The PDK used here is IHP SG13G2 with a modified .lib file: the timing, capacitance and power values were changed, while the .lef, .gds and wire RC files are unchanged. All results below are for the modified .lib, and differ from what the original PDK gives.

<file path="config.mk">
export PLATFORM = ihp-sg13g2
export DESIGN_NAME = pc_sequencer
export DESIGN_NICKNAME = d
export VERILOG_FILES = /design/src/rtl/pc_sequencer_pkg.sv /design/src/rtl/pc_sequencer_irq_latch.sv /design/src/rtl/pc_sequencer.sv
export SDC_FILE = /design/constraint.sdc
export NUM_CORES = 1
export LEC_CHECK = 0
export BUFFER_PORTS_ARGS = -buffer_cell sg13g2_buf_2
export CORE_AREA = 30 30 93 96
export CTS_BUF_LIST = sg13g2_buf_8
export DETAILED_ROUTE_END_ITERATION = 16
export DIE_AREA = 0 0 123 126
export LIB_FILES = /design/modified/sg13g2_stdcell_typ_1p20V_25C.lib
export PLACE_DENSITY_LB_ADDON = 0.25
export SYNTH_ARGS = -nofsm -noshare
export SYNTH_HDL_FRONTEND = slang
export SYNTH_HIERARCHICAL = 1
export SYNTH_SLANG_ARGS = --single-unit
</file>
<file path="constraint.sdc">
create_clock -name clock -period 1.74 [get_ports clock]
set_input_delay 0.348 -clock clock [delete_from_list [all_inputs] [get_ports clock]]
set_output_delay 0.348 -clock clock [all_outputs]
set_load 0.02 [all_outputs]
</file>
<file path="src/rtl/pc_sequencer_pkg.sv">
// Shared RISC constants: PC source select codes and trap/reset vectors.
// Used by both the PC sequencer and the PC register.
package pc_sequencer_pkg;

    // PC source select codes driven on pcsel
    typedef enum logic [2:0] {
        PCSEL_INC    = 3'd0,
        PCSEL_BRANCH = 3'd1,
        PCSEL_JUMP   = 3'd2,
        PCSEL_ILLOP  = 3'd3,
        PCSEL_XADR   = 3'd4,
        PCSEL_HOLD   = 3'd5
    } pcsel_t;

    // Fixed vectors loaded into the PC on reset, illegal opcode and interrupt
    localparam logic [31:0] ADDR_RESET = 32'h8000_0000;
    localparam logic [31:0] ADDR_ILLOP = 32'h8000_0004;
    localparam logic [31:0] ADDR_XADR  = 32'h8000_0008;

    // Width of the per-instruction cycle counter and the multi input
    localparam int CNT_W = 5;

endpackage

</file>
<file path="src/rtl/pc_sequencer_irq_latch.sv">
// Interrupt pending flag: set by a request, cleared by the acknowledge.
// Clear has priority, so a still-held request must be seen again to re-pend.
module irq_latch (
    input  logic clock,
    input  logic reset_n,
    input  logic set_req,
    input  logic clear_req,
    output logic pending
);

    // Pending flag register with clear-over-set priority
    always_ff @(posedge clock or negedge reset_n) begin
        if (!reset_n) begin
            pending <= 1'b0;
        end else if (clear_req) begin
            pending <= 1'b0;
        end else if (set_req) begin
            pending <= 1'b1;
        end
    end

endmodule

</file>
<file path="src/rtl/pc_sequencer.sv">
// PC sequencer: steps multi-cycle instructions, selects the next PC source
// and takes illegal-opcode traps and user-mode interrupts at retire.
module pc_sequencer
    import pc_sequencer_pkg::*;
(
    input  logic             clock,
    input  logic             reset_n,
    input  logic [CNT_W-1:0] multi,
    input  logic             illop,
    input  logic             jump,
    input  logic             branch_taken,
    input  logic             irq_req,
    input  logic             supervisor,
    output logic [2:0]       pcsel,
    output logic             stall,
    output logic             xp_save,
    output logic             irq_ack,
    output logic [CNT_W-1:0] cycle_cnt
);

    // Sequencer states are private to this block
    typedef enum logic {
        ST_RUN   = 1'b0,
        ST_MULTI = 1'b1
    } state_t;

    state_t           state;
    state_t           state_next;
    logic [CNT_W-1:0] cnt_next;
    logic             retire;
    logic             irq_pending;
    pcsel_t           pcsel_sel;

    irq_latch u_irq_latch (
        .clock     (clock),
        .reset_n   (reset_n),
        .set_req   (irq_req),
        .clear_req (irq_ack),
        .pending   (irq_pending)
    );

    // State and cycle counter registers
    always_ff @(posedge clock or negedge reset_n) begin
        if (!reset_n) begin
            state     <= ST_RUN;
            cycle_cnt <= '0;
        end else begin
            state     <= state_next;
            cycle_cnt <= cnt_next;
        end
    end

    // Next state, counter update and PC source selection
    always_comb begin
        state_next = state;
        cnt_next   = cycle_cnt;
        pcsel_sel  = PCSEL_INC;
        stall      = 1'b0;
        xp_save    = 1'b0;
        irq_ack    = 1'b0;
        retire     = 1'b0;

        case (state)
            ST_RUN: begin
                if (illop) begin
                    pcsel_sel = PCSEL_ILLOP;
                    xp_save   = 1'b1;
                    cnt_next  = '0;
                end else if (multi != '0) begin
                    pcsel_sel  = PCSEL_HOLD;
                    stall      = 1'b1;
                    cnt_next   = {{(CNT_W-1){1'b0}}, 1'b1};
                    state_next = ST_MULTI;
                end else begin
                    retire = 1'b1;
                end
            end
            ST_MULTI: begin
                // A counter already past a shrunken multi retires at once
                if (cycle_cnt < multi) begin
                    pcsel_sel = PCSEL_HOLD;
                    stall     = 1'b1;
                    cnt_next  = cycle_cnt + {{(CNT_W-1){1'b0}}, 1'b1};
                end else begin
                    retire = 1'b1;
                end
            end
            default: begin
                state_next = ST_RUN;
                cnt_next   = '0;
            end
        endcase

        if (retire) begin
            cnt_next   = '0;
            state_next = ST_RUN;
            if (irq_pending && !supervisor) begin
                pcsel_sel = PCSEL_XADR;
                xp_save   = 1'b1;
                irq_ack   = 1'b1;
            end else if (jump) begin
                pcsel_sel = PCSEL_JUMP;
            end else if (branch_taken) begin
                pcsel_sel = PCSEL_BRANCH;
            end else begin
                pcsel_sel = PCSEL_INC;
            end
        end

        // Outputs are forced quiet while reset is held, regardless of clock
        if (!reset_n) begin
            pcsel_sel = PCSEL_INC;
            stall     = 1'b0;
            xp_save   = 1'b0;
            irq_ack   = 1'b0;
        end
    end

    assign pcsel = pcsel_sel;

endmodule

</file>
<file path="ihp-sg13g2_excerpts/config.mk">
# Excerpt of ihp-sg13g2/config.mk
# A value set with ?= is a default, which the design's own settings replace.
export DONT_USE_CELLS += \
sg13g2_lgcp_1 \
sg13g2_sighold \
sg13g2_slgcp_1 \
sg13g2_dfrbp_2
export IO_PLACER_V ?= Metal2
export IO_PLACER_H ?= Metal3
export CORE_MARGIN ?= 17.5
export PLACE_DENSITY ?= 0.65
export MIN_ROUTING_LAYER    ?= Metal2
export MAX_ROUTING_LAYER    ?= Metal5
</file>
<file path="ihp-sg13g2_excerpts/tech.lef">
# Excerpt of ihp-sg13g2/lef/sg13g2_tech.lef
LAYER Metal1
  TYPE ROUTING ;
  DIRECTION HORIZONTAL ;
  PITCH 0.42 ;
  WIDTH 0.16 ;
END Metal1
LAYER Metal2
  TYPE ROUTING ;
  DIRECTION VERTICAL ;
  PITCH 0.48 ;
  WIDTH 0.20 ;
END Metal2
LAYER Metal3
  TYPE ROUTING ;
  DIRECTION HORIZONTAL ;
  PITCH 0.42 ;
  WIDTH 0.20 ;
END Metal3
LAYER Metal4
  TYPE ROUTING ;
  DIRECTION VERTICAL ;
  PITCH 0.48 ;
  WIDTH 0.20 ;
END Metal4
LAYER Metal5
  TYPE ROUTING ;
  DIRECTION HORIZONTAL ;
  PITCH 0.42 ;
  WIDTH 0.20 ;
END Metal5
# Excerpt of ihp-sg13g2/lef/sg13g2_stdcell.lef
SITE CoreSite
  CLASS CORE ;
  SIZE 0.48 BY 3.78 ;
END CoreSite
</file>
<file path="ihp-sg13g2_excerpts/setRC.tcl">
# Excerpt of ihp-sg13g2/setRC.tcl
# Resistance in kohm and capacitance in pF, per um of wire. Final timing uses extracted values instead.
set_layer_rc -layer Metal2 -resistance 2.53519E-03 -capacitance 1.69121E-04
set_layer_rc -layer Metal3 -resistance 1.54329E-03 -capacitance 1.82832E-04
set_layer_rc -layer Metal4 -resistance 6.31424E-04 -capacitance 1.66454E-04
set_layer_rc -layer Metal5 -resistance 6.84051E-04 -capacitance 8.57431E-05
set_wire_rc -signal -resistance 2.07259E-03 -capacitance 1.73072E-04
set_wire_rc -clock -resistance 2.48603E-03 -capacitance 1.44812E-04
</file>
<file path="ihp-sg13g2_excerpts/modified/cells.lib">
/* modified .lib: these are not the original PDK's values */
/* An excerpt, not the whole library; the values are the modified ones that the flow read. Cells:
   for some kinds of gate, the type with the most total area after synthesis (run 1). It also covers
   part of the worst setup path after layout (run 1). Delay tables are given for some arcs of that
   path, cut to the rows and columns near its slews and loads. Of an arc's conditions, only those
   that set its delay on the path are kept. Further tables are examples, with their first few index
   points only. Other cells, attributes and tables are omitted. */
/* /design/modified/sg13g2_stdcell_typ_1p20V_25C.lib (modified) */
library (sg13g2_stdcell_typ_1p20V_25C) {
  delay_model : table_lookup;
  capacitive_load_unit (1,pf);
  leakage_power_unit : "1pW";
  time_unit : "1ns";
  voltage_unit : "1V";
  nom_voltage : 1.2;
  power_lut_template (POWER_7x7ds1) {
    variable_1 : input_transition_time;
    variable_2 : total_output_net_capacitance;
  }
  lu_table_template (TIMING_DELAY_7x7ds1) {
    variable_1 : input_net_transition;
    variable_2 : total_output_net_capacitance;
  }
  power_lut_template (passive_POWER_7x1ds1) {
    variable_1 : input_transition_time;
  }
  cell (sg13g2_a221oi_1) {
    area : 14.5152;
    cell_leakage_power : 328.34;
    pin (Y) {
      direction : "output";
      function : "!((A1*A2)+(B1*B2)+C1)";
      max_capacitance : 0.3;
      timing () {
        related_pin : "B1";
        timing_sense : negative_unate;
        timing_type : combinational;
        when : "(A1 * !A2 * B2 * !C1)";
        cell_rise (TIMING_DELAY_7x7ds1) {
          index_1 ("0.0186, 0.0966");
          index_2 ("0.001, 0.0234, 0.039");
          values ( \
            "0.0944812, 0.29327, 0.429449", \
            "0.120884, 0.32269, 0.459461" \
          );
        }
      }
      timing () {
        related_pin : "B2";
        timing_sense : negative_unate;
        timing_type : combinational;
        when : "(A1 * !A2 * B1 * !C1)";
        cell_fall (TIMING_DELAY_7x7ds1) {
          index_1 ("0.0186, 0.0966");
          index_2 ("0.001, 0.0234");
          values ( \
            "0.0493878, 0.143111", \
            "0.0792067, 0.180299" \
          );
        }
      }
    }
    pin (A1) {
      direction : "input";
      capacitance : 0.00376752;
    }
    pin (A2) {
      direction : "input";
      capacitance : 0.00381314;
    }
    pin (B1) {
      direction : "input";
      capacitance : 0.00371415;
    }
    pin (B2) {
      direction : "input";
      capacitance : 0.00383615;
    }
    pin (C1) {
      direction : "input";
      capacitance : 0.00362699;
    }
  }
  cell (sg13g2_and2_1) {
    area : 9.072;
    cell_leakage_power : 317.879;
    pin (X) {
      direction : "output";
      function : "(A*B)";
      max_capacitance : 0.3;
      timing () {
        related_pin : "A";
        timing_sense : positive_unate;
        timing_type : combinational;
        cell_rise (TIMING_DELAY_7x7ds1) {
          index_1 ("0.0186, 0.0966");
          index_2 ("0.001, 0.0234");
          values ( \
            "0.0835348, 0.170203", \
            "0.124094, 0.211989" \
          );
        }
      }
    }
    pin (A) {
      direction : "input";
      capacitance : 0.00320363;
    }
    pin (B) {
      direction : "input";
      capacitance : 0.00319551;
    }
  }
  cell (sg13g2_buf_2) {
    area : 9.072;
    pin (X) {
      direction : "output";
      function : "A";
      max_capacitance : 0.6;
      timing () {
        related_pin : "A";
        timing_sense : positive_unate;
        timing_type : combinational;
        cell_fall (TIMING_DELAY_7x7ds1) {
          index_1 ("0.0186, 0.0966");
          index_2 ("0.001, 0.0468");
          values ( \
            "0.0830249, 0.166692", \
            "0.132367, 0.217803" \
          );
        }
      }
    }
    pin (A) {
      direction : "input";
      capacitance : 0.00275022;
    }
  }
  cell (sg13g2_buf_8) {
    area : 23.5872;
    cell_leakage_power : 948.985;
    pin (X) {
      direction : "output";
      function : "A";
      max_capacitance : 2.4;
    }
    pin (A) {
      direction : "input";
      capacitance : 0.00899407;
    }
  }
  cell (sg13g2_dfrbpq_1) {
    area : 48.9888;
    cell_leakage_power : 837.246;
    pin (Q) {
      direction : "output";
      function : "IQ";
      max_capacitance : 0.3;
      timing () {
        related_pin : "CLK";
        timing_sense : non_unate;
        timing_type : rising_edge;
        cell_rise (TIMING_DELAY_7x7ds1) {
          index_1 ("0.0186, 0.0966, 0.174");
          index_2 ("0.001, 0.0234");
          values ( \
            "0.154749, 0.21934", \
            "0.191944, 0.257105", \
            "0.217356, 0.282398" \
          );
        }
      }
    }
    pin (CLK) {
      direction : "input";
      capacitance : 0.00357289;
      internal_power () {
        rise_power (passive_POWER_7x1ds1) {
          index_1 ("0.0186, 0.0966");
          values ( \
            "0.00751182, 0.00724914" \
          );
        }
      }
    }
    pin (D) {
      direction : "input";
      capacitance : 0.00183131;
    }
    pin (RESET_B) {
      direction : "input";
      capacitance : 0.00656179;
    }
    ff (IQ,IQN) {
      clear : "RESET_B'";
      clocked_on : "CLK";
      next_state : "D";
    }
  }
  cell (sg13g2_inv_1) {
    area : 5.4432;
    cell_leakage_power : 91.3546;
    pin (Y) {
      direction : "output";
      function : "!(A)";
      max_capacitance : 0.3;
      timing () {
        related_pin : "A";
        timing_sense : negative_unate;
        timing_type : combinational;
        cell_rise (TIMING_DELAY_7x7ds1) {
          index_1 ("0.0186, 0.0966");
          index_2 ("0.001, 0.0234");
          values ( \
            "0.0263228, 0.108668", \
            "0.0509868, 0.163045" \
          );
        }
      }
    }
    pin (A) {
      direction : "input";
      capacitance : 0.00309685;
    }
  }
  cell (sg13g2_nand2b_1) {
    area : 9.072;
    cell_leakage_power : 250.805;
    pin (Y) {
      direction : "output";
      function : "!(!A_N*B)";
      max_capacitance : 0.3;
      timing () {
        related_pin : "A_N";
        timing_sense : positive_unate;
        timing_type : combinational;
        cell_rise (TIMING_DELAY_7x7ds1) {
          index_1 ("0.0186, 0.0966");
          index_2 ("0.001, 0.0234");
          values ( \
            "0.0390674, 0.0881723", \
            "0.0640808, 0.113614" \
          );
        }
      }
      internal_power () {
        related_pin : "B";
        rise_power (POWER_7x7ds1) {
          index_1 ("0.0186, 0.0966");
          index_2 ("0.001, 0.0234");
          values ( \
            "0.00138521, 0.00148903", \
            "0.00128712, 0.0013996" \
          );
        }
      }
    }
    pin (A_N) {
      direction : "input";
      capacitance : 0.00307179;
    }
    pin (B) {
      direction : "input";
      capacitance : 0.00414476;
    }
  }
  cell (sg13g2_nor2_1) {
    area : 7.2576;
    cell_leakage_power : 141.799;
    pin (Y) {
      direction : "output";
      function : "!(A+B)";
      max_capacitance : 0.3;
      timing () {
        related_pin : "A";
        timing_sense : negative_unate;
        timing_type : combinational;
        cell_rise (TIMING_DELAY_7x7ds1) {
          index_1 ("0.0186, 0.0966, 0.174");
          index_2 ("0.001, 0.0234");
          values ( \
            "0.0335583, 0.138334", \
            "0.0524885, 0.163232", \
            "0.0627744, 0.184957" \
          );
        }
      }
    }
    pin (A) {
      direction : "input";
      capacitance : 0.003588;
    }
    pin (B) {
      direction : "input";
      capacitance : 0.00344449;
    }
  }
  cell (sg13g2_o21ai_1) {
    area : 9.072;
    cell_leakage_power : 205.157;
    pin (Y) {
      direction : "output";
      function : "!((A1+A2)*B1)";
      max_capacitance : 0.3;
      timing () {
        related_pin : "A1";
        timing_sense : negative_unate;
        timing_type : combinational;
        cell_rise (TIMING_DELAY_7x7ds1) {
          index_1 ("0.0186, 0.0966");
          index_2 ("0.001, 0.0234, 0.039");
          values ( \
            "0.0568153, 0.190083, 0.281336", \
            "0.0810461, 0.217627, 0.309121" \
          );
        }
      }
      internal_power () {
        related_pin : "B1";
        rise_power (POWER_7x7ds1) {
          index_1 ("0.0186, 0.0966, 0.174");
          index_2 ("0.001, 0.0234, 0.039");
          values ( \
            "0.00155353, 0.00202463, 0.00201764", \
            "0.00141284, 0.00180812, 0.00184387", \
            "0.00154886, 0.00167542, 0.0018005" \
          );
        }
      }
    }
    pin (A1) {
      direction : "input";
      capacitance : 0.00320297;
    }
    pin (A2) {
      direction : "input";
      capacitance : 0.00317357;
    }
    pin (B1) {
      direction : "input";
      capacitance : 0.00304915;
    }
  }
  cell (sg13g2_or2_1) {
    area : 9.072;
    cell_leakage_power : 227.492;
    pin (X) {
      direction : "output";
      function : "(A+B)";
      max_capacitance : 0.3;
    }
    pin (A) {
      direction : "input";
      capacitance : 0.00254281;
    }
    pin (B) {
      direction : "input";
      capacitance : 0.00236603;
    }
  }
  cell (sg13g2_or2_2) {
    area : 10.8864;
    pin (X) {
      direction : "output";
      function : "(A+B)";
      max_capacitance : 0.6;
      timing () {
        related_pin : "A";
        timing_sense : positive_unate;
        timing_type : combinational;
        cell_rise (TIMING_DELAY_7x7ds1) {
          index_1 ("0.174, 0.3294");
          index_2 ("0.001, 0.0468");
          values ( \
            "0.144692, 0.223684", \
            "0.188602, 0.271935" \
          );
        }
      }
    }
    pin (A) {
      direction : "input";
      capacitance : 0.00252977;
    }
    pin (B) {
      direction : "input";
      capacitance : 0.00235214;
    }
  }
  cell (sg13g2_xnor2_1) {
    area : 14.5152;
    cell_leakage_power : 440.173;
    pin (Y) {
      direction : "output";
      function : "!(A^B)";
      max_capacitance : 0.3;
      timing () {
        related_pin : "A";
        timing_sense : non_unate;
        timing_type : combinational;
        cell_rise (TIMING_DELAY_7x7ds1) {
          index_1 ("0.0186, 0.0966");
          index_2 ("0.001, 0.0234, 0.039");
          values ( \
            "0.0728908, 0.249796, 0.370305", \
            "0.109797, 0.292901, 0.413898" \
          );
        }
      }
    }
    pin (A) {
      direction : "input";
      capacitance : 0.00640884;
    }
    pin (B) {
      direction : "input";
      capacitance : 0.00580067;
    }
  }
}
</file>
Results with the modified .lib:
### After elaboration in Yosys (flattened, before gate mapping)

Index checks and enable logic that the tools add are counted.

* bits in registers: 7
* input bits: 12
* output and inout bits: 11
* word-level logic and storage cells: 48

* add/subtract/negate cells: 1
* order comparisons: 1
* eq/ne operators: 2
* muxes and demuxes: 35
* bitwise operators: 1
* reductions and logical operators: 5

Operators with widths (number)
* $mux W1: 20
* $mux W5: 4
* $mux W3: 6
* $pmux W5 S2: 1
* $pmux W3 S2: 1
* $add A5 B1 Y5 const B: 1
* $lt A5 B5 Y1: 1
* $reduce_bool A5 Y1: 1
* $ne A4 B4 Y1 const B: 1
* $pmux W1 S2: 2
* $ne A3 B1 Y1 const B: 1
* $mux W2: 1
* $reduce_and A2 Y1: 1
* $reduce_bool A2 Y1: 1
* $logic_and A1 B1 Y1: 1
* $logic_not A1 Y1: 1
* $not A1 Y1: 1

### Longest topological paths before layout

Gate-level depths: netlist (run 1).

* depth after elaboration: 7
* depth in mapped cells: 6
* mapped depth without buffers: 6

### By module

Netlist (run 1), hierarchy kept.

By module, submodules not included
* pc_sequencer: instances 1, cells each 62, area each 820.1 µm², seq. area each 293.9 µm²
* irq_latch: instances 1, cells each 3, area each 70.8 µm², seq. area each 49.0 µm²

### Worst setup path after synthesis (run 1)

OpenSTA, ideal clock, no wires.

* path type: input to output
* start: in multi[1]
* end: out xp_save
* arrival: 1125 ps
* required time: 1392 ps
* slack: 267 ps
* stages: 6
* path buffers: 1
* cells stage by stage: inv_1 -> a221oi_1 -> a221oi_1 -> or2_2 -> buf_8 -> and2_1

* cells in the longest elaborated chain, start to end: 6
* elaborated cells between the ends (all ways): 8
* those cells by class: order compare (1); mux (6); reduce/logical (1)

RTL lines
* start: declaration: line pc_sequencer.sv:8 `input logic [CNT_W-1:0] multi,`
* parallel branches: the longest is 3 deep, another holds $lt A5 B5 Y1
* $pmux W1 S2 (*): line pc_sequencer.sv:63 `case (state)`
* $mux W1 (*): line pc_sequencer.sv:94 `if (retire) begin`
* $mux W1 (*): line pc_sequencer.sv:111 `if (!reset_n) begin`
* end: declaration: line pc_sequencer.sv:16 `output logic xp_save,`

Mark *: on every way between the ends.

### Final worst setup path (run 1)

Ends and elaborated chain as after synthesis.

### The excerpt's cells in the synthesized netlist (run 1)

Cells by type
* dfrbpq_1: number 7, area 342.9 µm²
* o21ai_1: number 7, area 63.5 µm²
* nand2b_1: number 5, area 45.4 µm²
* nor2_1: number 6, area 43.5 µm²
* inv_1: number 6, area 32.7 µm²
* a221oi_1: number 2, area 29.0 µm²
* xnor2_1: number 2, area 29.0 µm²
* buf_8: number 1, area 23.6 µm²
* and2_1: number 2, area 18.1 µm²
* or2_1: number 2, area 18.1 µm²
* or2_2: number 1, area 10.9 µm²
* other types (11): number 24, area 234.0 µm²
* all cells: number 65, area 890.8 µm²

### Cell delays on the worst setup path of the routed design (run 1)

Extracted parasitics: loads include the wires, and delays are computed at the effective capacitance, not at the whole load.

* path type: input to output
* arrival at the input port: 0.3480 ns

Arc by arc
* buf_2: arc A->X, transitions fall->fall, input wire delay 0.0001 ns, input slew 0.0001 ns, load capacitance 0.0037 pF, arc delay 0.0762 ns, output arrival 0.4242 ns
* inv_1: arc A->Y, transitions fall->rise, input wire delay 0.0000 ns, input slew 0.0256 ns, load capacitance 0.0135 pF, arc delay 0.0760 ns, output arrival 0.5002 ns
* a221oi_1: arc B2->Y, transitions rise->fall, input wire delay 0.0001 ns, input slew 0.0791 ns, load capacitance 0.0047 pF, arc delay 0.0891 ns, output arrival 0.5894 ns
* a221oi_1: arc B1->Y, transitions fall->rise, input wire delay 0.0001 ns, input slew 0.0846 ns, load capacitance 0.0126 pF, arc delay 0.2208 ns, output arrival 0.8102 ns
* or2_2: arc A->X, transitions rise->rise, input wire delay 0.0002 ns, input slew 0.2147 ns, load capacitance 0.0170 pF, arc delay 0.1841 ns, output arrival 0.9945 ns
* and2_1: arc A->X, transitions rise->rise, input wire delay 0.0002 ns, input slew 0.0556 ns, load capacitance 0.0052 pF, arc delay 0.1192 ns, output arrival 1.1139 ns
* buf_2: arc A->X, transitions rise->rise, input wire delay 0.0000 ns, input slew 0.0442 ns, load capacitance 0.0270 pF, arc delay 0.1470 ns, output arrival 1.2610 ns

* arrival: 1.2615 ns
* required time: 1.3920 ns
* slack: 0.1305 ns

Results with the modified .lib:
==> impl_metrics.env, run 1 <==
export IMPL_tns_ns=0
export IMPL_critPathRequiredTime_ns=1.39
export IMPL_fmax_mhz=621.3
export IMPL_power_density_nw_per_um2=609.3
export IMPL_crit_type="input port to primary output"
export IMPL_tap_cells=0
export IMPL_ys_flop_type="dfrbpq_1"
export IMPL_p_int_w=0.0004426
export IMPL_synth_fp_nets=77
export IMPL_vdd_ir_drop_max_mv=3.529
export IMPL_die_y_um=126
export IMPL_hold_path_class="flip-flop to flip-flop"
export IMPL_clk_pin_slew_ns=0.03
export IMPL_wl_mm=2.316
export IMPL_die_width_um=123
export IMPL_drv_cap=0
export IMPL_vias_per_cell=5.298
export IMPL_first_global_vias=537
export IMPL_io_buffers=22
export IMPL_hold_viol=0
export IMPL_drtAntennaViolNets=0
export IMPL_synth_common_cells="dfrbpq_1 (7), o21ai_1 (7), inv_1 (6), nor2_1 (6)"
export IMPL_r2r_start="cycle_cnt[2]$_DFF_PN0_"
export IMPL_drive_gt1_share_pct=30.85
export IMPL_path_max_fanout=4
export IMPL_status="complete, no violations"
export IMPL_drv_slew=0
export IMPL_drv_fanout=0
export IMPL_synth_area_per_cell_um2=13.71
export IMPL_clock_sinks=7
export IMPL_setup_viol_count_final=0
export IMPL_yosysTopAreaCellShare_pct=38.49
export IMPL_synthTopCellsByArea="dfrbpq_1 (38%), o21ai_1 (7.1%), nand2b_1 (5.1%)"
export IMPL_postCtsSetupBuffers=0
export IMPL_wl_per_cell_um=24.64
export IMPL_ys_seq_area_share_pct=38.49
export IMPL_n_fill_cell=289
export IMPL_syn_cell_area_um2=890.9
export IMPL_initial_core_util_pct=22.22
export IMPL_p_leak_nw=459.3
export IMPL_grt_pass1_wl_mm=3.520
export IMPL_area_delta_synth_final_pct=32.79
export IMPL_yosysUniqueCellTypes=22
export IMPL_cts_buffers=3
export IMPL_grt_overflow=0
export IMPL_num_antenna_cells=0
export IMPL_p_switching_w=0.0002777
export IMPL_cts_path_max_buffers=2
export IMPL_clkLatencyLatePin_ns=0.17
export IMPL_track_usage_pct=2.062
export IMPL_finClkSkew_ns=0.0008891
export IMPL_antenna_found_initial=0
export IMPL_crit_path_end_kind="primary output"
export IMPL_fin_crit_sh_pct=92.50
export IMPL_clkPwrFrac_pct=24.7
export IMPL_worstHoldStart="u_irq_latch/pending$_DFFE_PN0P_"
export IMPL_crit_arrival_ns=1.26
export IMPL_ys_seq_elements=7
export IMPL_hold_buffers=0
export IMPL_grt_max_degree=8
export IMPL_start_kind="input port"
export IMPL_core_um2=4010
export IMPL_globalplace_congestion=0.5040
export IMPL_wl_metal4_um=22
export IMPL_period_minus_slack_ns=1.610
export IMPL_ioPinCount=23
export IMPL_cts_root_buf="buf_8"
export IMPL_vias=498
export IMPL_final_util_pct=29.50
export IMPL_num_nets_final=107
export IMPL_row_count=17
export IMPL_drt_pass1_iter_count=4
export IMPL_hpwl_mm=2.015
export IMPL_synth_top_cell_by_area="dfrbpq_1"
export IMPL_p_sw_share_pct=38.53
export IMPL_wl_metal3_um=823
export IMPL_cp_startpoint="multi[1]"
export IMPL_drc_errors=0
export IMPL_syn_inst=65
export IMPL_pwr_share_seq_pct=34.4
export IMPL_power_share_combinational_pct=40.9
export IMPL_cts_tree="built"
export IMPL_slew_headroom_pct=87.28
export IMPL_drt_metal2_wl_mm=1.470
export IMPL_rsz0062_at_grt="no"
export IMPL_drt_iter0_drc=19
export IMPL_fp_dieArea_um2=15500
export IMPL_htreeDepth=1
export IMPL_ys_warn_count=4
export IMPL_tightest_slew_ns=0.3189
[layout by cell type, fill, tap and decap left out]
cell / netlist / layout
dfrbpq_1: 7 / 7
or2_1: 2 / 2
nand2b_1: 5 / 5
buf_2: 0 / 22
nor3_1: 2 / 2
nand4_1: 1 / 1
a221oi_1: 2 / 2
nor2_2: 2 / 2
or3_1: 1 / 1
nor2b_1: 4 / 4
nor4_2: 0 / 1
nor4_1: 2 / 1
a21oi_1: 3 / 3
xor2_1: 2 / 2
nand3_1: 1 / 1
nand2_1: 5 / 5
or2_2: 1 / 1
nor2_1: 6 / 6
o21ai_1: 7 / 7
inv_1: 6 / 7
xnor2_1: 2 / 2
buf_1: 0 / 4
buf_8: 1 / 3
a22oi_1: 1 / 1
and2_1: 2 / 2
[worst paths after layout]
kind                                              endpoint  slack [ns]  depth (start not counted)
max reg2reg                         cycle_cnt[0]$_DFF_PN0_        0.54                          6
min reg2reg                u_irq_latch/pending$_DFFE_PN0P_        0.29                          2
min in group asynchronous           cycle_cnt[1]$_DFF_PN0_        0.78                          2
max in group asynchronous           cycle_cnt[4]$_DFF_PN0_        0.94                          2
max                                                xp_save        0.13                          7
min                        u_irq_latch/pending$_DFFE_PN0P_        0.29                          2
[cell type report]
cell class	instances	area (um^2)	share of cell area, %
Clock inverter	1	5.443	0.4601
Timing Repair Buffer	26	228.6	19.33
Multi-Input combinational cell	51	502.6	42.48
Clock buffer	3	70.76	5.982
Inverter	6	32.66	2.761
Sequential cell	7	342.9	28.99
[per-stage QoR]
step / power (W) / instance area, um^2 / setup slack [ns] / hold WS [ns] / cells
6_report: 0.0007208 / 1183 / 0.1305 / 0.2915 / 94
3_5_place_dp: 0.0005500 / 1096 / 0.09994 / 0.2796 / 90
3_3_place_gp: 0.0005485 / 1096 / 0.08248 / 0.2807 / 90
5_1_grt: 0.0007703 / 1183 / 0.01942 / 0.3059 / 94
2_1_floorplan: 0.0004515 / 890.9 / 0.2668 / 0.2701 / 65
4_1_cts: 0.0007296 / 1172 / 0.09446 / 0.2935 / 94
[critical path: stages]
cell	delay, ns
buf_2	0.08
inv_1	0.08
a221oi_1	0.09
a221oi_1	0.22
or2_2	0.18
and2_1	0.12
buf_2	0.15
[power groups by stage]
stage          Clock (W)  Sequential (W)  Combinational [W]
2_1_floorplan          0        0.000269           0.000182
3_3_place_gp           0        0.000252           0.000297
3_5_place_dp           0        0.000251           0.000299
4_1_cts         0.000179        0.000250           0.000301
5_1_grt         0.000185        0.000257           0.000329
6_report        0.000178        0.000248           0.000295
[flip-flops by register name, summed over array words and instances, names as in the netlist]
signal	flops
state	1
cycle_cnt	5
u_irq_latch/pending	1
[routing by layer]
metal | share of wire (%) | global-route usage, %
Metal4 | 0.95 | 0
Metal5 | 0 | 0
Metal3 | 36 | 2.769
Metal2 | 63 | 5.886
[timing repair]
item | 4_1_cts | 5_1_grt
endpoints found under the hold margin | 0 | 0
gates resized for setup | 0 | 1
endpoints found under the setup margin | 0 | 1
[kinds of logic after synthesis]
| family | Yosys count | synth area share, % |
|---|---|---|
| AOI/OAI and AO/OA | 13 | 14.66 |
| xor gates and xnor gates | 4 | 6.518 |
| buffers and inverters | 7 | 6.314 |
| DFF | 7 | 38.49 |
| and+or+nand+nor | 34 | 34.01 |
Power figures use the tool's default switching activity.
==> run 2, diff against run 1 <==
--- a/config.mk
+++ b/config.mk
@@ -10,6 +10,7 @@
 export CTS_BUF_LIST = sg13g2_buf_8
 export DETAILED_ROUTE_END_ITERATION = 16
 export DIE_AREA = 0 0 123 126
+export GPL_TIMING_DRIVEN = 0
 export LIB_FILES = /design/modified/sg13g2_stdcell_typ_1p20V_25C.lib
 export PLACE_DENSITY_LB_ADDON = 0.25
 export SYNTH_ARGS = -nofsm -noshare
Results with the modified .lib:
==> run 2 against run 1 <==
  * Clock skew barely moved
  * Sequential cell count did not move
  * Cell count rose by 3.2%
  * Critical path depth rose by 1
  * Register-to-register slack got worse by 0.04 ns
  * Wire length rose by 0.78%
  * Critical endpoint unchanged
  * Clock-buffer cell count did not move
  * Critical path type unchanged
  * Sequential power rose by 6%
  * Global-route usage barely moved
==> impl_metrics.env, run 2 (synthesis gave the netlist of run 1 again) <==
export IMPL_status="complete, no violations"
export IMPL_min_to="u_irq_latch/pending$_DFFE_PN0P_"
export IMPL_rrSetupSlack_ns=0.50
export IMPL_clock_sinks=7
export IMPL_fin_crit_sh_pct=94.89
export IMPL_r2r_start="cycle_cnt[0]$_DFF_PN0_"
export IMPL_p_int_w=0.0005153
export IMPL_tightest_slew_ns=0.1787
export IMPL_pwr_share_seq_pct=32.3
export IMPL_ioPinCount=23
export IMPL_antenna_found_initial=0
export IMPL_globalplace_congestion=0.4943
export IMPL_cts_path_max_buffers=2
export IMPL_cts_buffers=3
export IMPL_power_density_nw_per_um2=619.4
export IMPL_final_util_pct=32.76
export IMPL_clkPwrFrac_pct=21.9
export IMPL_io_buffers=22
export IMPL_grt_max_degree=9
export IMPL_fp_dieArea_um2=15500
export IMPL_vdd_ir_drop_max_mv=3.209
export IMPL_tap_cells=0
export IMPL_first_global_vias=546
export IMPL_die_y_um=126
export IMPL_grt_use_metal3_pct=2.769
export IMPL_num_nets_final=110
export IMPL_vias_per_cell=5.340
export IMPL_hold_viol=0
export IMPL_start_kind="input port"
export IMPL_reg2reg_depth=7
export IMPL_drtAntennaViolNets=0
export IMPL_crit_arrival_ns=1.30
export IMPL_hpwl_mm=1.969
export IMPL_largest_register="cycle_cnt"
export IMPL_grt_overflow=0
export IMPL_hold_depth=2
export IMPL_core_um2=4010
export IMPL_use_metal2_pct=6.095
export IMPL_worstHoldStart="u_irq_latch/pending$_DFFE_PN0P_"
export IMPL_grt_pass1_wl_mm=3.535
export IMPL_htreeDepth=1
export IMPL_drive_gt1_share_pct=40.21
export IMPL_drt_pass1_iter_count=4
export IMPL_hold_buffers=0
export IMPL_p_switching_w=0.0002978
export IMPL_num_antenna_cells=0
export IMPL_drv_slew=0
export IMPL_critPathRequiredTime_ns=1.39
export IMPL_slew_headroom_pct=92.87
export IMPL_die_width_um=123
export IMPL_setup_viol_count_final=0
export IMPL_final_cell_mix="buf_2 (21), o21ai_1 (7), nor2_1 (6), buf_8 (6)"
export IMPL_period_minus_slack_ns=1.651
export IMPL_gr_max_usage_layer="Metal2"
export IMPL_reg_top3="cycle_cnt: 5 flops, state: 1 flops, u_irq_latch/pending: 1 flops"
export IMPL_largest_reg_flops=5
export IMPL_reg2reg_to="cycle_cnt[0]$_DFF_PN0_"
export IMPL_wl_mm=2.334
export IMPL_clkLatencyLatePin_ns=0.17
export IMPL_path_max_fanout=5
export IMPL_metal4_usage_pct=0
export IMPL_crit_type="input port to primary output"
export IMPL_fin_ws_ns=0.08895
export IMPL_p_sw_share_pct=36.60
export IMPL_tns_ns=0
export IMPL_drv_fanout=0
export IMPL_track_usage_pct=2.107
export IMPL_finClkSkew_ns=0.001145
export IMPL_rsz0062_at_grt="no"
export IMPL_drc_errors=0
export IMPL_drt_iter0_drc=23
export IMPL_power_share_combinational_pct=45.8
export IMPL_cts_tree="built"
export IMPL_p_leak_nw=442.2
export IMPL_area_delta_synth_final_pct=47.45
export IMPL_vias=518
export IMPL_initial_core_util_pct=22.22
export IMPL_fmax_mhz=605.7
export IMPL_hold_path_class="flip-flop to flip-flop"
export IMPL_clk_pin_slew_ns=0.03
export IMPL_row_count=17
export IMPL_drv_cap=0
export IMPL_layout_commonest_cell="buf_2"
export IMPL_crit_path_end_kind="primary output"
export IMPL_wl_per_cell_um=24.06
export IMPL_cts_root_buf="buf_8"
export IMPL_dpl_worst_slack_ns=-0.2571
export IMPL_cp_startpoint="multi[3]"
## run 2: stage by stage
step | hold WS (ns) | cells | area, um^2 | total power (W)
finish | 0.2892 | 97 | 1314 | 0.0008136
global route | 0.3051 | 97 | 1314 | 0.0008625
CTS | 0.2914 | 94 | 1227 | 0.0007801
detailed placement | 0.2815 | 89 | 1105 | 0.0005655
global placement | 0.2781 | 87 | 1090 | 0.0005630
floorplan | 0.2701 | 65 | 890.9 | 0.0004515
## run 2: layout make-up
| class | instances | area [um^2] |
|---|---|---|
| fillers | 278 | 2696 |
| multi-input cells | 51 | 513.5 |
| flip-flops and latches | 7 | 346.6 |
| repair buffers | 29 | 335.7 |
| clock buffers | 3 | 70.76 |
| inverters | 6 | 41.73 |
| clock inverters | 1 | 5.443 |
## run 2: repair_timing
| item | CTS | global route |
|---|---|---|
| setup buffers | 1 | 4 |
| setup endpoints to repair | 6 | 4 |
| resized for setup | 8 | 10 |
| pin swaps | 3 | 4 |
## run 2: metal layers
layer / vias to the layer above / routed length [um]
Metal1: 290 / -
Metal2: 224 / 1505
Metal3: 4 / 810
Metal4: 0 / 18
Metal5: - / 0
## run 2: worst max-delay path, stage by stage
cell,delay (ns)
buf_2,0.10
inv_4,0.04
a221oi_1,0.15
a221oi_1,0.12
or2_2,0.20
buf_16,0.12
and2_1,0.11
buf_8,0.12
## run 2: worst max-delay path by stage
stage	end	slack, ns
3_3_place_gp	irq_ack	-0.009
3_5_place_dp	xp_save	-0.26
4_1_cts	stall	0.002
6_report	xp_save	0.09
5_1_grt	pcsel[0]	0.002
2_1_floorplan	xp_save	0.27
## run 2: power groups by stage
stage	clock (W)	combinational (W)	sequential [W]
6_report	0.000178	0.000373	0.000263
5_1_grt	0.000186	0.000406	0.000271
4_1_cts	0.000181	0.000337	0.000262
3_5_place_dp	0	0.000304	0.000261
3_3_place_gp	0	0.000301	0.000262
2_1_floorplan	0	0.000182	0.000269
==> run 3, diff against run 2 <==
--- a/config.mk
+++ b/config.mk
@@ -5,6 +5,7 @@
 export SDC_FILE = /design/constraint.sdc
 export NUM_CORES = 1
 export LEC_CHECK = 0
+export ABC_AREA = 1
 export BUFFER_PORTS_ARGS = -buffer_cell sg13g2_buf_2
 export CORE_AREA = 30 30 93 96
 export CTS_BUF_LIST = sg13g2_buf_8
==> constraint.sdc (replaced) <==
create_clock -name clock -period 1.43 [get_ports clock]
set_input_delay 0.286 -clock clock [delete_from_list [all_inputs] [get_ports clock]]
set_output_delay 0.286 -clock clock [all_outputs]
set_load 0.02 [all_outputs]
Results with the modified .lib:
==> run 3 against run 2 <==
  * Synthesized cell count is 9.2% higher
  * Global-route usage is 0.18 points lower
  * Cell count increased by 5.2%
  * Combinational power up 3%
  * Sequential share of layout area increased by 0.47 points
  * Critical path depth is 1 lower
  * First-iteration DRC count up 8.7%
  * Setup slack got worse by 0.075 ns
==> impl_metrics.env, run 3 <==
export IMPL_synth_fp_nets=83
export IMPL_total_power_w=0.0008926
export IMPL_io_buffers=22
export IMPL_grt_max_degree=9
export IMPL_antenna_found_initial=0
export IMPL_area_delta_synth_final_pct=50.21
export IMPL_period_minus_slack_ns=1.416
export IMPL_first_global_vias=509
export IMPL_globalplace_congestion=0.5043
export IMPL_drt_iter0_drc=25
export IMPL_crit_arrival_ns=1.13
export IMPL_track_usage_pct=1.926
export IMPL_crit_path_end_kind="primary output"
export IMPL_wl_mm=2.285
export IMPL_ys_flop_type="dfrbpq_1"
export IMPL_synth_common_cells="inv_1 (13), nand2_1 (13), nor2_1 (13)"
export IMPL_cts_path_max_buffers=2
export IMPL_crit_buf_inv=5
export IMPL_cts_buffers=3
export IMPL_grt_overflow=0
export IMPL_grt_pass1_wl_mm=3.196
export IMPL_critPathRequiredTime_ns=1.14
export IMPL_crit_type="input port to primary output"
export IMPL_num_antenna_cells=0
export IMPL_vdd_ir_drop_max_mv=4.101
export IMPL_fp_dieArea_um2=15500
export IMPL_tap_cells=0
export IMPL_htreeDepth=1
export IMPL_placed_cell_area_um2=1078
export IMPL_power_density_nw_per_um2=688.1
export IMPL_drt_pass1_iter_count=2
export IMPL_tightest_slew_ns=0.1782
export IMPL_status="complete, no violations"
export IMPL_worst_path_max_delay_cell="buf_8"
export IMPL_hold_slack_ns=0.2907
export IMPL_ioPinCount=23
export IMPL_row_count=17
export IMPL_largest_register="cycle_cnt"
export IMPL_final_cell_mix="buf_2 (18), nor2_1 (13), nand2_1 (13)"
export IMPL_drv_cap=0
export IMPL_clk_pin_slew_ns=0.03
export IMPL_ys_seq_elements=7
export IMPL_fin_crit_sh_pct=99.05
export IMPL_hpwl_mm=1.876
export IMPL_path_cells="buf_2, buf_8, inv_1, nor2_1, nand3_1, inv_2, buf_8"
export IMPL_synthTopCellsByArea="dfrbpq_1 (40%), nand2_1 (11%), nor2_1 (11%)"
export IMPL_die_y_um=126
export IMPL_layout_commonest_cell="buf_2"
export IMPL_cts_tree="built"
export IMPL_wl_per_cell_um=22.40
export IMPL_clkLatencyLatePin_ns=0.17
export IMPL_path_common_cell="buf_8"
export IMPL_path_max_fanout=8
export IMPL_yosysTopAreaCellShare_pct=39.71
export IMPL_drv_slew=0
export IMPL_ys_seq_area_share_pct=39.71
export IMPL_rsz0062_at_grt="yes"
export IMPL_initial_core_util_pct=21.54
export IMPL_critical_path_max_stage_delay_ns=0.17
export IMPL_largest_reg_flops=5
export IMPL_slew_headroom_pct=92.89
export IMPL_vias_per_cell=4.931
export IMPL_yosysUniqueCellTypes=17
export IMPL_fin_area_um2=1297
export IMPL_finClkSkew_ns=0.001747
export IMPL_start_kind="input port"
export IMPL_synth_area_per_cell_um2=12.16
export IMPL_p_leak_nw=437.3
export IMPL_setup_viol_count_final=0
export IMPL_die_width_um=123
export IMPL_drtAntennaViolNets=0
export IMPL_num_nets_final=115
export IMPL_fmax_mhz=706.0
export IMPL_clock_sinks=7
export IMPL_vias=503
export IMPL_core_um2=4010
export IMPL_synth_top_cell_by_area="dfrbpq_1"
export IMPL_syn_cell_area_um2=863.7
export IMPL_drv_fanout=0
export IMPL_ys_warn_count=4
export IMPL_hold_path_class="flip-flop to flip-flop"
export IMPL_drive_gt1_share_pct=36.27
export IMPL_reg_top3="cycle_cnt: 5 flops, state: 1 flops, u_irq_latch/pending: 1 flops"
export IMPL_cp_top_family="buffers and inverters"
export IMPL_hold_viol=0
export IMPL_drc_errors=0
export IMPL_syn_inst=71
export IMPL_cts_root_buf="buf_8"
run 3: cell types whose count changed in the layout (fill, tap and decap cells not counted), moves of 3 or more:
cell      change
inv_1         +8
nand2_1       +8
nor2_1        +7
nand2b_1      -5
o21ai_1       -5
nand3_1       +4
buf_2         -3
run 3: worst paths after layout:
path,startpoint,endpoint,slack (ns),cells after the start
setup / recovery,reset_n,irq_ack,0.01,7
hold / removal,u_irq_latch/pending$_DFFE_PN0P_,u_irq_latch/pending$_DFFE_PN0P_,0.29,2
setup reg to reg,u_irq_latch/pending$_DFFE_PN0P_,u_irq_latch/pending$_DFFE_PN0P_,0.56,7
hold reg to reg,u_irq_latch/pending$_DFFE_PN0P_,u_irq_latch/pending$_DFFE_PN0P_,0.29,2
max in group asynchronous,reset_n,cycle_cnt[0]$_DFF_PN0_,0.87,2
min in group asynchronous,reset_n,cycle_cnt[2]$_DFF_PN0_,0.39,1
run 3: cells by family after synthesis:
| logic type | synth area share (%) |
|---|---|
| AND/OR/NAND/NOR | 40.55 |
| buffers and inverters | 9.034 |
| flip-flops | 39.71 |
| AO/OA/AOI/OAI | 7.349 |
| XOR/XNOR | 3.361 |
run 3: metrics by stage:
step / setup slack (ns) / TNS (ns) / utilization [%] / instances
2_1_floorplan: 0.3025 / 0 / - / 71
6_report: 0.01361 / 0 / 32.35 / 102
5_1_grt: -0.06031 / -0.1336 / 32.35 / 102
3_5_place_dp: -0.1782 / -0.7554 / 26.88 / 95
4_1_cts: -0.02396 / -0.02396 / 29.14 / 99
3_3_place_gp: -0.02880 / -0.02880 / 26.52 / 93
run 3: layer usage:
layer | wire [um] | vias up | GRT usage (%)
Metal5 | 0 | - | 0
Metal4 | 0 | 0 | 0
Metal3 | 1168 | 0 | 3.332
Metal2 | 1117 | 218 | 4.512
Metal1 | - | 285 | -
run 3: cell type report:
cell class              count  area (um^2)
inverters                  14        81.65
clock inverters             1        5.443
multi-input cells          50        442.7
clock buffers               3        70.76
fillers                   291         2713
flip-flops and latches      7        348.4
repair buffers             27        348.4
run 3: timing repair:
item	in CTS	in global routing
hold buffers	0	0
setup buffers	0	3
resized for setup	4	12
endpoints found under the setup margin	6	6
pin swaps	0	4
run 3: where the power goes:
group          internal, W  switching, W
clock network     0.000152     0.0000638
logic             0.000165      0.000219
registers         0.000242     0.0000500
run 3: worst reg2reg max path: cells and delay by family, from the launching register on:
kind | cells | stage delay [ns]
AND/OR/NAND/NOR | 4 | 0.33
buffers and inverters | 3 | 0.24
flip-flops | 1 | 0.19
